$ cat src/rtl/cdb_arbiter_pkg.sv
// Shared CDB types: per-requester result record and the broadcast packet.
package cdb_arbiter_pkg;

  localparam int NUM_FU_ALU  = 2;
  localparam int NUM_FU_MULT = 1;
  localparam int NUM_FU_LOAD = 1;
  localparam int NUM_CDB_REQ = NUM_FU_ALU + NUM_FU_MULT + NUM_FU_LOAD;
  localparam int CDB_N       = 2;
  localparam int PRN_W       = 6;
  localparam int ROB_W       = 5;

  typedef struct packed {
    logic [31:0]      value;
    logic [PRN_W-1:0] dest_prn;
    logic [ROB_W-1:0] robn;
  } cdb_req_t;

  typedef struct packed {
    logic             valid;
    logic [PRN_W-1:0] dest_prn;
    logic [31:0]      value;
    logic [ROB_W-1:0] robn;
  } cdb_packet_t;

  localparam int REQ_W = $bits(cdb_req_t);
  localparam int PKT_W = $bits(cdb_packet_t);

endpackage

$ cat src/rtl/cdb_arbiter_rr_select.sv
// Rotating-priority selector: grants the first CDB_W set requests scanning
// circularly from ptr; grant k lands in gnt_bus[k].
module cdb_rr_select #(
  parameter int NUM_REQ = 4,
  parameter int CDB_W   = 2,
  parameter int PTR_W   = (NUM_REQ > 1) ? $clog2(NUM_REQ) : 1
) (
  input  logic [NUM_REQ-1:0]              req,
  input  logic [PTR_W-1:0]                ptr,
  output logic [CDB_W-1:0][NUM_REQ-1:0]   gnt_bus,
  output logic [PTR_W-1:0]                last_idx,
  output logic                            any_gnt
);

  localparam int              IDX_W = PTR_W + 1;
  localparam logic [IDX_W-1:0] NREQ = IDX_W'(NUM_REQ);

  logic [IDX_W-1:0] pos;
  int               taken;

  // Walking the rotated order j = 0.. is the priority encoder on req rotated
  // by ptr; pos maps each rotated position back to the physical requester.
  always_comb begin
    gnt_bus  = '0;
    last_idx = ptr;
    any_gnt  = 1'b0;
    taken    = 0;
    pos      = '0;
    for (int j = 0; j < NUM_REQ; j++) begin
      pos = {1'b0, ptr} + IDX_W'(j);
      if (pos >= NREQ) pos = pos - NREQ;
      if (req[pos[PTR_W-1:0]] && (taken < CDB_W)) begin
        for (int k = 0; k < CDB_W; k++)
          if (taken == k) gnt_bus[k][pos[PTR_W-1:0]] = 1'b1;
        last_idx = pos[PTR_W-1:0];
        any_gnt  = 1'b1;
        taken    = taken + 1;
      end
    end
  end

endmodule

$ cat src/rtl/cdb_arbiter.sv
// CDB arbiter: round-robin multi-grant of finished FU results onto CDB_W
// registered broadcast slots, with squash and synchronous reset.
module cdb_arbiter
  import cdb_arbiter_pkg::*;
#(
  parameter int NUM_REQ = NUM_CDB_REQ,
  parameter int CDB_W   = CDB_N,
  parameter int PTR_W   = (NUM_REQ > 1) ? $clog2(NUM_REQ) : 1
) (
  input  logic                     clock,
  input  logic                     reset,
  input  logic                     squash,
  input  logic [NUM_REQ-1:0]       req_valid,
  input  logic [NUM_REQ*REQ_W-1:0] req_packet,
  output logic [NUM_REQ-1:0]       req_ack,
  output logic [CDB_W*PKT_W-1:0]   cdb_packet,
  output logic [PTR_W-1:0]         rr_ptr_out
);

  localparam logic [PTR_W-1:0] LAST_REQ = PTR_W'(NUM_REQ - 1);

  logic [PTR_W-1:0]               rr_ptr;
  logic [CDB_W-1:0][NUM_REQ-1:0]  gnt_bus;
  logic [PTR_W-1:0]               last_idx;
  logic                           any_gnt;
  logic [NUM_REQ-1:0]             ack_raw;
  logic [CDB_W-1:0]               vld_p0;
  logic [REQ_W-1:0]               acc;
  cdb_req_t                       sel_p0 [CDB_W];
  cdb_packet_t                    pkt_p1 [CDB_W];

  cdb_rr_select #(
    .NUM_REQ (NUM_REQ),
    .CDB_W   (CDB_W),
    .PTR_W   (PTR_W)
  ) u_select (
    .req      (req_valid),
    .ptr      (rr_ptr),
    .gnt_bus  (gnt_bus),
    .last_idx (last_idx),
    .any_gnt  (any_gnt)
  );

  // Stage p0: grant decode and one-hot OR-mux of the granted results.
  always_comb begin
    ack_raw = '0;
    acc     = '0;
    for (int k = 0; k < CDB_W; k++) begin
      ack_raw   = ack_raw | gnt_bus[k];
      vld_p0[k] = !squash && (|gnt_bus[k]);
      acc       = '0;
      for (int i = 0; i < NUM_REQ; i++)
        if (gnt_bus[k][i]) acc = acc | req_packet[i*REQ_W +: REQ_W];
      sel_p0[k] = acc;
    end
  end

  assign req_ack = (reset || squash) ? '0 : ack_raw;

  // Stage p1: broadcast registers; idle slots keep their stale fields.
  always_ff @(posedge clock) begin
    if (reset) begin
      for (int k = 0; k < CDB_W; k++) pkt_p1[k] <= '0;
      rr_ptr <= '0;
    end else begin
      for (int k = 0; k < CDB_W; k++) begin
        pkt_p1[k].valid <= vld_p0[k];
        if (vld_p0[k]) begin
          pkt_p1[k].dest_prn <= sel_p0[k].dest_prn;
          pkt_p1[k].value    <= sel_p0[k].value;
          pkt_p1[k].robn     <= sel_p0[k].robn;
        end
      end
      if (squash)
        rr_ptr <= '0;
      else if (any_gnt)
        rr_ptr <= (last_idx == LAST_REQ) ? '0 : last_idx + PTR_W'(1);
    end
  end

  for (genvar k = 0; k < CDB_W; k++) begin : g_out
    assign cdb_packet[k*PKT_W +: PKT_W] = pkt_p1[k];
  end

  assign rr_ptr_out = rr_ptr;

endmodule

$ cat config.mk
export PLATFORM = asap7
export DESIGN_NAME = cdb_arbiter
export DESIGN_NICKNAME = d
export VERILOG_FILES = /design/src/rtl/cdb_arbiter_pkg.sv /design/src/rtl/cdb_arbiter_rr_select.sv /design/src/rtl/cdb_arbiter.sv
export SDC_FILE = /design/constraint.sdc
export NUM_CORES = 1
export LEC_CHECK = 0
export BUFFER_PORTS_ARGS = -buffer_cell BUFx4_ASAP7_75t_R
export CAP_MARGIN = 20
export CORE_ASPECT_RATIO = 1.1
export CORE_UTILIZATION = 45
export CORNER = BC
export CTS_BUF_LIST = BUFx8_ASAP7_75t_R
export DETAILED_ROUTE_END_ITERATION = 10
export PLACE_DENSITY_LB_ADDON = 0.08
export SYNTH_ARGS = -nofsm -noshare
export SYNTH_HDL_FRONTEND = slang
export SYNTH_HIERARCHICAL = 1
export SYNTH_MINIMUM_KEEP_SIZE = 0
export SYNTH_SLANG_ARGS = --single-unit
$ cat constraint.sdc
# times in ps, capacitances in fF
create_clock -name clock -period 290 [get_ports clock]
set_clock_uncertainty 10 [all_clocks]
set_input_delay 0 -clock clock [delete_from_list [all_inputs] [get_ports clock]]
set_output_delay 0 -clock clock [all_outputs]
set_load 2 [all_outputs]
# Word level (Yosys, flattened, before mapping)
# Memories as Yosys holds them, arrays and structs flattened.
# Cells that the tools add are included.
[totals]
register_bits = 2
mem_bits_rw = 88
memories = 1
[op_classes]
addsub = 10
magnitude_cmp = 15
eq_ne = 4
muxes = 68
bitwise = 20
n_reduce_logical = 17
[memory_table]
columns = ["memory", "depth", "width", "read_ports", "rd_clocked_by_memory_dff", "write_ports", "line", "source"]
rows = [
  ["pkt_p1", 2, 44, 2, 0, 2, "cdb_arbiter.sv:30", "cdb_packet_t pkt_p1 [CDB_W];"],
]
[ops]
columns = ["cell", "n"]
rows = [
  ["43-bit two-way mux", 8],
  ["43-bit OR", 6],
  ["32-bit two-way mux", 4],
  ["32-bit zero test", 3],
  ["32-bit by 2-bit equality test with 1-bit output, second input constant", 2],
  ["32-bit by 3-bit less-than comparator with 1-bit output, second input constant", 2],
  ["32-bit by 2-bit adder with 32-bit output, second input constant", 1],
  ["4-bit two-way mux", 8],
  ["1-bit two-way mux", 24],
  ["8-bit two-way mux", 3],
  ["4-bit OR", 6],
  ["2-bit two-way mux", 9],
  ["2-bit by 3-bit less-than comparator with 1-bit output, second input constant", 4],
  ["6-bit two-way mux", 2],
  ["5-bit two-way mux", 2],
  ["3-bit greater-or-equal comparator, second input constant", 3],
  ["1-bit logical AND", 9],
  ["1-bit binary-select mux with 2-bit select", 4],
  ["1-bit demux with 2-bit select", 4],
  ["2-bit by 1-bit greater-or-equal comparator with 1-bit output, second input constant", 4],
  ["1-bit OR", 8],
  ["4-bit OR reduction", 2],
  ["2-bit by 1-bit subtractor with 2-bit output, second input constant", 4],
  ["2-bit by 2-bit adder with 3-bit output, second input constant", 2],
  ["10 further kinds", 10],
]

# Logic depth before layout (Yosys ltp)
# Gate-level depths: netlist of the first run.
[depth]
depth_word = 24
ltp_mapped = 12
ltp_nobuf = 9

# Hierarchy
# The synthesis of the first run kept the hierarchy.
[modules_own_cells]
columns = ["module", "instances", "cells_each", "area_per_inst_um2", "seq_area_each_um2"]
rows = [
  ["cdb_arbiter", 1, 605, 78.353, 26.244],
  ["cdb_rr_select", 1, 71, 6.911, 0.000],
]

# Least setup slack after synthesis of the first run
# Ideal clock, no wire load.
[synth_timing]
kind = "register to register"
start = "register rr_ptr[0], in the netlist rr_ptr_out[0]"
end = "memory pkt_p1[0][0] in the netlist's numbering"
arrival_time_ps = 257.2
t_required_ps = 264.7
path_slack_ps = 7.5
stages_incl_launch_ff = 13
n_path_buf = 3
period_less_slack_ps = 282.5
path_cell_list = "DFFHQNx1 INVx1 INVx3 BUFx2 NAND2x1 AO21x1 AO22x1 AND2x2 OR4x1 BUFx6f AOI21x1 BUFx6f AO32x2"
[synth_lines]
columns = ["item", "line", "source"]
rows = [
  ["start, declared", "cdb_arbiter.sv:22", "logic [PTR_W-1:0] rr_ptr;"],
  ["start signal, assigned", "cdb_arbiter.sv:77", "rr_ptr <= (last_idx == LAST_REQ) ? '0 : last_idx + PTR_W'(1);"],
  ["end, declared", "cdb_arbiter.sv:30", ""],
]

==> results of run 1 <==
## registers in the layout, indices dropped and copies added, names as in the netlist
name	cells
pkt_p1	88
rr_ptr_out	2
## layout make-up
type | instances | share of cell area [%]
clock buffers | 11 | 1.49
inverters | 99 | 3.38
repair buffers | 498 | 34.5
flip-flops and latches | 90 | 20.3
clock inverters | 5 | 0.349
well taps | 106 | 2.39
multi-input cells | 415 | 37.6
## critical path: cells and delay by family, from the launching register on
family / cells / cell delay, ps
compound gates: 5 / 99
flops: 1 / 35
buf+inv: 5 / 96
simple gates: 2 / 30
## logic make-up after synthesis
logic type / count (synthesis)
flip-flops: 90
AND/OR/NAND/NOR: 69
AO/OA/AOI/OAI: 343
XOR/XNOR: 3
buffers and inverters: 171
## cells in the final DEF (no fill, tap or decap), types with 2 or more instances in the layout
master	instances
NOR2x1	47
NAND2x1	7
BUFx4f	3
OA21x2	13
AO32x1	4
BUFx8	11
AO21x1	55
AO221x1	45
BUFx2	206
OR3x1	2
INVx3	3
AND3x1	5
AO32x2	40
DFFHQNx1	90
XOR2x2	2
AND2x2	5
AO22x1	132
BUFx4	274
BUFx3	14
AOI21x1	2
OA211x2	48
INVx1	97
## worst min path at each step
| stage | startpoint | endpoint | slack [ps] | cells after the start |
|---|---|---|---|---|
| floorplan | req_packet[145] | pkt_p1[0][10] | 13 | 2 |
| global placement | req_packet[146] | pkt_p1[0][11] | 31 | 3 |
| detailed placement | req_packet[146] | pkt_p1[0][11] | 31 | 3 |
| CTS | req_packet[139] | pkt_p1[1][42] | -0.8 | 4 |
| global route | req_packet[122] | pkt_p1[1][30] | 0.1 | 4 |
| finish | req_packet[53] | pkt_p1[1][42] | 0.7 | 4 |
## stage by stage
step | worst slack, ps | utilization (%) | hold WS (ps) | area, µm²
6_report | 3.12 | 69.3 | 0.659 | 130
5_1_grt | 0.233 | 69.3 | 0.109 | 130
4_1_cts | 2.51 | 69.2 | -0.788 | 129
3_5_place_dp | 15.8 | 59.9 | 31.1 | 112
3_3_place_gp | 20.7 | 59.9 | 31.0 | 112
2_1_floorplan | 7.53 | - | 13.1 | 85.3
## metal layers
layer / part of all wire (%) / vias to the layer above
M7: 0 / -
M6: 0 / 0
M5: 7.0 / 0
M4: 14 / 222
M3: 48 / 920
M2: 31 / 4845
M1: - / 3452
## report_power, final
group          switching, W  internal [W]
Sequential        0.0000212      0.000538
Combinational      0.000270      0.000362
Clock              0.000186      0.000183
Total              0.000477       0.00108
## what timing repair did
| action | in CTS | in global routing |
|---|---|---|
| hold endpoints to repair | 85 | 1 |
| resized for setup | 0 | 8 |
| hold buffers | 205 | 1 |
| endpoints found under the setup margin | 0 | 30 |
==> flow_metrics.py, run 1 <==
metrics = {
    "setup_path": {
        "setup.worst_path.class": "reg -> reg",
        "crit_path_start": "rr_ptr_out[1]",
        "worstPathRequired_ps": 320,
        "reg2reg_to": "pkt_p1[1][28]",
        "crit_chain": "INVx1, BUFx3, NOR2x1, AO21x1, AO22x1, AND2x2, BUFx4f, AO22x1, BUFx2, OA211x2, BUFx2, AO21x1",
        "cp.arrival_ps": 317,
        "cpPeakStageDelay_ps": 35,
        "crit_fanout": 44,
        "slowest_stage": "DFFHQNx1",
        "start_kind": "register",
        "end_kind": "register",
        "worstSetupEndpoint": "pkt_p1[1][28]",
        "r2r_start": "rr_ptr_out[1]",
        "reg2regPathDepth": 12,
        "ff2ff_setup_slack_ps": 3,
    },
    "clock_tree": {
        "cts_root_buf": "BUFx8",
        "htreeDepth": 3,
        "postCtsSetupBuffers": 0,
        "cts-buffers-inserted": 9,
        "clock_latency_ps": 42,
        "clkTransAtPathRegs_ps": 14,
        "clock-sinks": 90,
        "clockBufferDepth": 2,
        "cts_tree": "built",
    },
    "global_route": {
        "grtUsagem2_pct": 29.4,
        "grt_use_total_pct": 14.5,
        "m4_usage_pct": 4.92,
        "globalRoute.totalOverflow": 0,
        "m3_usage_pct": 30.3,
        "grt_pass1_vias": 9155,
        "grt_max_degree": 67,
        "busiest_layer": "M3",
        "grt_pass1_wl_um": 4580,
    },
    "pwr": {
        "ir_drop_mv": 4.29,
        "power.density_nw_per_um2": 12000,
        "p_leak_nw": 79.2,
        "fin_total_pwr_w": 0.00156,
    },
    "drt": {
        "drt_iter0_markers": 264,
        "wl_m3_um": 1450,
        "dr.pass1.iters": 4,
        "drt-m2-wl_um": 943,
        "wl_per_cell_um": 2.47,
        "routed_wl_um": 3030,
        "vias": 9439,
        "route.m4.wl_um": 421,
        "drc_errors": 0,
        "antenna_left": 0,
        "routed_via_density": 7.71,
    },
    "timing": {
        "tightest_slew_ps": 153,
        "finalSetupTns_ps": 0,
        "setup_viol": 0,
        "hold_viol": 0,
        "min_period_ps": 287,
        "final_max_slew_viol_count": 0,
        "maxSlewHeadroom_pct": 52.2,
        "max_freq_mhz": 3490,
        "rsz0062_at_grt": "no",
        "period_share_pct": 98.9,
    },
    "yosys": {
        "synth_commonest_cells": "AO22x1, INVx1, DFFHQNx1, BUFx2, AO21x1",
        "ys_async_sr_fraction_pct": 0,
        "synth_compound_area_share_pct": 49.5,
        "yosysMostFrequentCell": "AO22x1",
        "synth_flop_cell": "DFFHQNx1",
        "netlist_area_um2": 85.3,
        "yosysWarnings": 33,
        "ys_ff_latch": 90,
        "syn_nets": 855,
        "synth_top_area_cell": "DFFHQNx1",
        "synth-simple-area-share_pct": 7.13,
        "synth_cell_type_count": 29,
        "synth_top_area_share_pct": 30.8,
        "synthTopCellsByArea": "DFFHQNx1, AO22x1, AO221x1",
        "synth_comb_area_leader": "compound AO/OA/AOI/OAI gates",
        "yosys.area_share.adder_pct": 0,
        "netlist_instances": 676,
        "synth_xor_xnor_area_share_pct": 0.564,
        "seq_area_frac_synth_pct": 30.8,
        "syn_area_per_cell_um2": 0.126,
    },
    "layout": {
        "antenna_cells": 0,
        "n_fill_cell": 1001,
        "stdcell_count": 1224,
        "areaGrowthSynthToFinish_pct": 51.9,
        "multi_input_area_um2": 48.7,
        "fin_nets": 1292,
        "regArea_um2": 26.2,
        "drive_gt1_share_pct": 56.2,
    },
    "die": {
        "die_area_um2": 249,
        "ioPinCount": 273,
        "die_h_um": 16.4,
        "core_um2": 187,
        "start_util_pct": 45.6,
        "rows": 53,
        "die-width_um": 15.1,
    },
    "place": {
        "dp_hpwl_um": 1900,
        "numPortBuffers": 272,
        "dp_cells": 1002,
        "gp_congestion": 0.590,
    },
    "run": {
        "max_cap_violations": 0,
    },
    "hold_path": {
        "hold_class": "in -> reg",
    },
    "outcome": {
        "status": "completed",
    },
}
Power figures use the tool's default switching activity.
==> run 2: changes to the inputs <==
--- a/config.mk
+++ b/config.mk
@@ -6,5 +6,5 @@
 export NUM_CORES = 1
 export LEC_CHECK = 0
-export BUFFER_PORTS_ARGS = -buffer_cell BUFx4_ASAP7_75t_R
+export BUFFER_PORTS_ARGS = -buffer_cell BUFx3_ASAP7_75t_R
 export CAP_MARGIN = 20
 export CORE_ASPECT_RATIO = 1.1
--- a/constraint.sdc
+++ b/constraint.sdc
@@ -4,3 +4,3 @@
 set_input_delay 0 -clock clock [delete_from_list [all_inputs] [get_ports clock]]
 set_output_delay 0 -clock clock [all_outputs]
-set_load 2 [all_outputs]
+set_load 5 [all_outputs]
==> flow_metrics.py, run 2 (synthesized netlist as in run 1, its figures left out) <==
metrics = {
    "setup_path": {
        "crit_fanout": 44,
        "slowest_stage": "AO22x1",
        "reg2reg_to": "pkt_p1[1][11]",
        "ff2ff_setup_slack_ps": -17,
        "crit_top_cell": "OA21x2",
        "end_kind": "register",
        "setup.worst_path.class": "reg -> reg",
        "r2r_start": "rr_ptr_out[1]",
        "start_kind": "register",
        "cp.arrival_ps": 336,
        "worstPathRequired_ps": 319,
        "cpPeakStageDelay_ps": 37,
        "crit_chain": "INVx1, INVx1, OA21x2, OA21x2, OA21x2, BUFx3, AO22x1, BUFx2, OA211x2, BUFx2, AO21x1",
        "reg2regPathDepth": 11,
    },
    "layout": {
        "fin_nets": 1378,
        "n_fill_cell": 977,
        "drive_gt1_share_pct": 59.2,
        "antenna_cells": 0,
        "final_common_cell": "BUFx3",
        "layout_common_cells": "BUFx3, BUFx2, AO22x1",
        "largest_reg_flops": 88,
        "regMostFlops": "pkt_p1",
        "areaGrowthSynthToFinish_pct": 54.5,
    },
    "die": {
        "die_h_um": 16.4,
        "core_um2": 187,
        "ioPinCount": 273,
        "die-width_um": 15.1,
        "die_area_um2": 249,
        "start_util_pct": 45.6,
        "rows": 53,
    },
    "clock_tree": {
        "clockBufferDepth": 2,
        "htreeDepth": 3,
        "clkTransAtPathRegs_ps": 16,
        "cts_root_buf": "BUFx8",
        "clock_latency_ps": 41,
        "clock-sinks": 90,
        "postCtsSetupBuffers": 0,
        "cts-buffers-inserted": 9,
        "cts_tree": "built",
    },
    "drt": {
        "routed_via_density": 7.55,
        "drc_errors": 0,
        "wl_per_cell_um": 2.35,
        "dr.pass1.iters": 6,
        "vias": 9888,
        "antenna_left": 0,
        "routed_wl_um": 3090,
        "drt_iter0_markers": 330,
    },
    "run": {
        "max_cap_violations": 0,
    },
    "timing": {
        "fin_ws_ps": -17.0,
        "finalSetupTns_ps": -93.1,
        "max_freq_mhz": 3260,
        "final_max_slew_viol_count": 0,
        "min_period_ps": 307,
        "tightest_slew_ps": 132,
        "maxSlewHeadroom_pct": 58.7,
        "setup_viol": 15,
        "period_share_pct": 106,
        "hold_viol": 0,
        "hold_ws_ps": 4.93,
    },
    "place": {
        "pre_cts_ws_ps": 27.4,
        "gp_congestion": 0.586,
        "numPortBuffers": 272,
        "dp_hpwl_um": 1940,
    },
    "hold_path": {
        "min_path_cells": 5,
        "min_to": "pkt_p1[1][23]",
        "hold_class": "in -> reg",
        "min_from": "req_packet[158]",
    },
    "pwr": {
        "swShare_pct": 33.1,
        "fin_total_pwr_w": 0.00160,
        "p_leak_nw": 81.3,
        "seqPwrFrac_pct": 35.0,
        "power.density_nw_per_um2": 12100,
        "ir_drop_mv": 5.57,
        "p_sw_w": 0.000528,
        "power_frac_comb_pct": 43.6,
        "intPower_w": 0.00107,
        "clkPwrFrac_pct": 21.4,
    },
    "global_route": {
        "grt_use_total_pct": 14.3,
        "grt_max_degree": 50,
        "grt_pass1_wl_um": 4580,
        "grt_pass1_vias": 9279,
        "globalRoute.totalOverflow": 0,
    },
    "outcome": {
        "violations": "setup timing",
        "status": "finished, violations left",
    },
}
==> run 2: cell count changes in the layout (fill, tap and decap cells not counted), sizes merged <==
cell,previous run,this run
BUF,509,594
INV,104,105
==> run 2: how the worst max path moves through the flow <==
stage               slack [ps]            end  cells after the start           from
global route              -0.8  pkt_p1[1][37]                     11  rr_ptr_out[1]
global placement            31  pkt_p1[1][38]                     10  rr_ptr_out[1]
detailed placement          27   pkt_p1[1][2]                     10  rr_ptr_out[1]
finish                     -17  pkt_p1[1][11]                     11  rr_ptr_out[1]
floorplan                    7   pkt_p1[0][0]                     11  rr_ptr_out[1]
CTS                          8   pkt_p1[1][0]                     12  rr_ptr_out[1]
==> run 2: power by group through the flow <==
stage	Sequential, W	Combinational (W)	Clock [W]
6_report	0.000559	0.000697	0.000342
5_1_grt	0.000561	0.000718	0.000355
4_1_cts	0.000560	0.000657	0.000341
3_5_place_dp	0.000575	0.000562	0
3_3_place_gp	0.000575	0.000559	0
2_1_floorplan	0.000573	0.000383	0
==> run 2: layout make-up <==
| class | count | area [µm²] | area share (%) |
|---|---|---|---|
| inverters | 99 | 4.37 | 3.32 |
| multi-input cells | 415 | 48.8 | 37.0 |
| well taps | 106 | 3.09 | 2.35 |
| repair buffers | 584 | 47.0 | 35.7 |
| clock inverters | 6 | 0.408 | 0.310 |
| clock buffers | 10 | 1.75 | 1.33 |
| flip-flops and latches | 90 | 26.2 | 19.9 |
==> run 2: per-stage QoR <==
step / instance area [µm²] / cells / util (%)
after floorplan: 85.3 / 676 / -
after global placement: 109 / 1007 / 58.1
after detailed placement: 109 / 1007 / 58.1
after CTS: 126 / 1230 / 67.3
after global routing: 132 / 1310 / 70.4
final: 132 / 1310 / 70.4
==> run 2: critical path, delay by kind of cell (launching register included) <==
| family | cells | cell delay, ps |
|---|---|---|
| buf+inv | 5 | 93 |
| flops | 1 | 35 |
| compound gates | 6 | 132 |
==> run 2: metal layers <==
layer	wire length (µm)	global-route usage, %	up-vias
M1	-	-	3624
M2	944	29.5	5046
M3	1520	30.5	1005
M4	425	4.49	211
M5	192	5.13	2
M6	2	0	0
M7	0	0	-
==> run 2: timing repair <==
action / CTS / global route
hold buffers: 207 / 80
endpoints found under the setup margin: 0 / 3
gates resized for setup: 0 / 2
endpoints found under the hold margin: 87 / 29
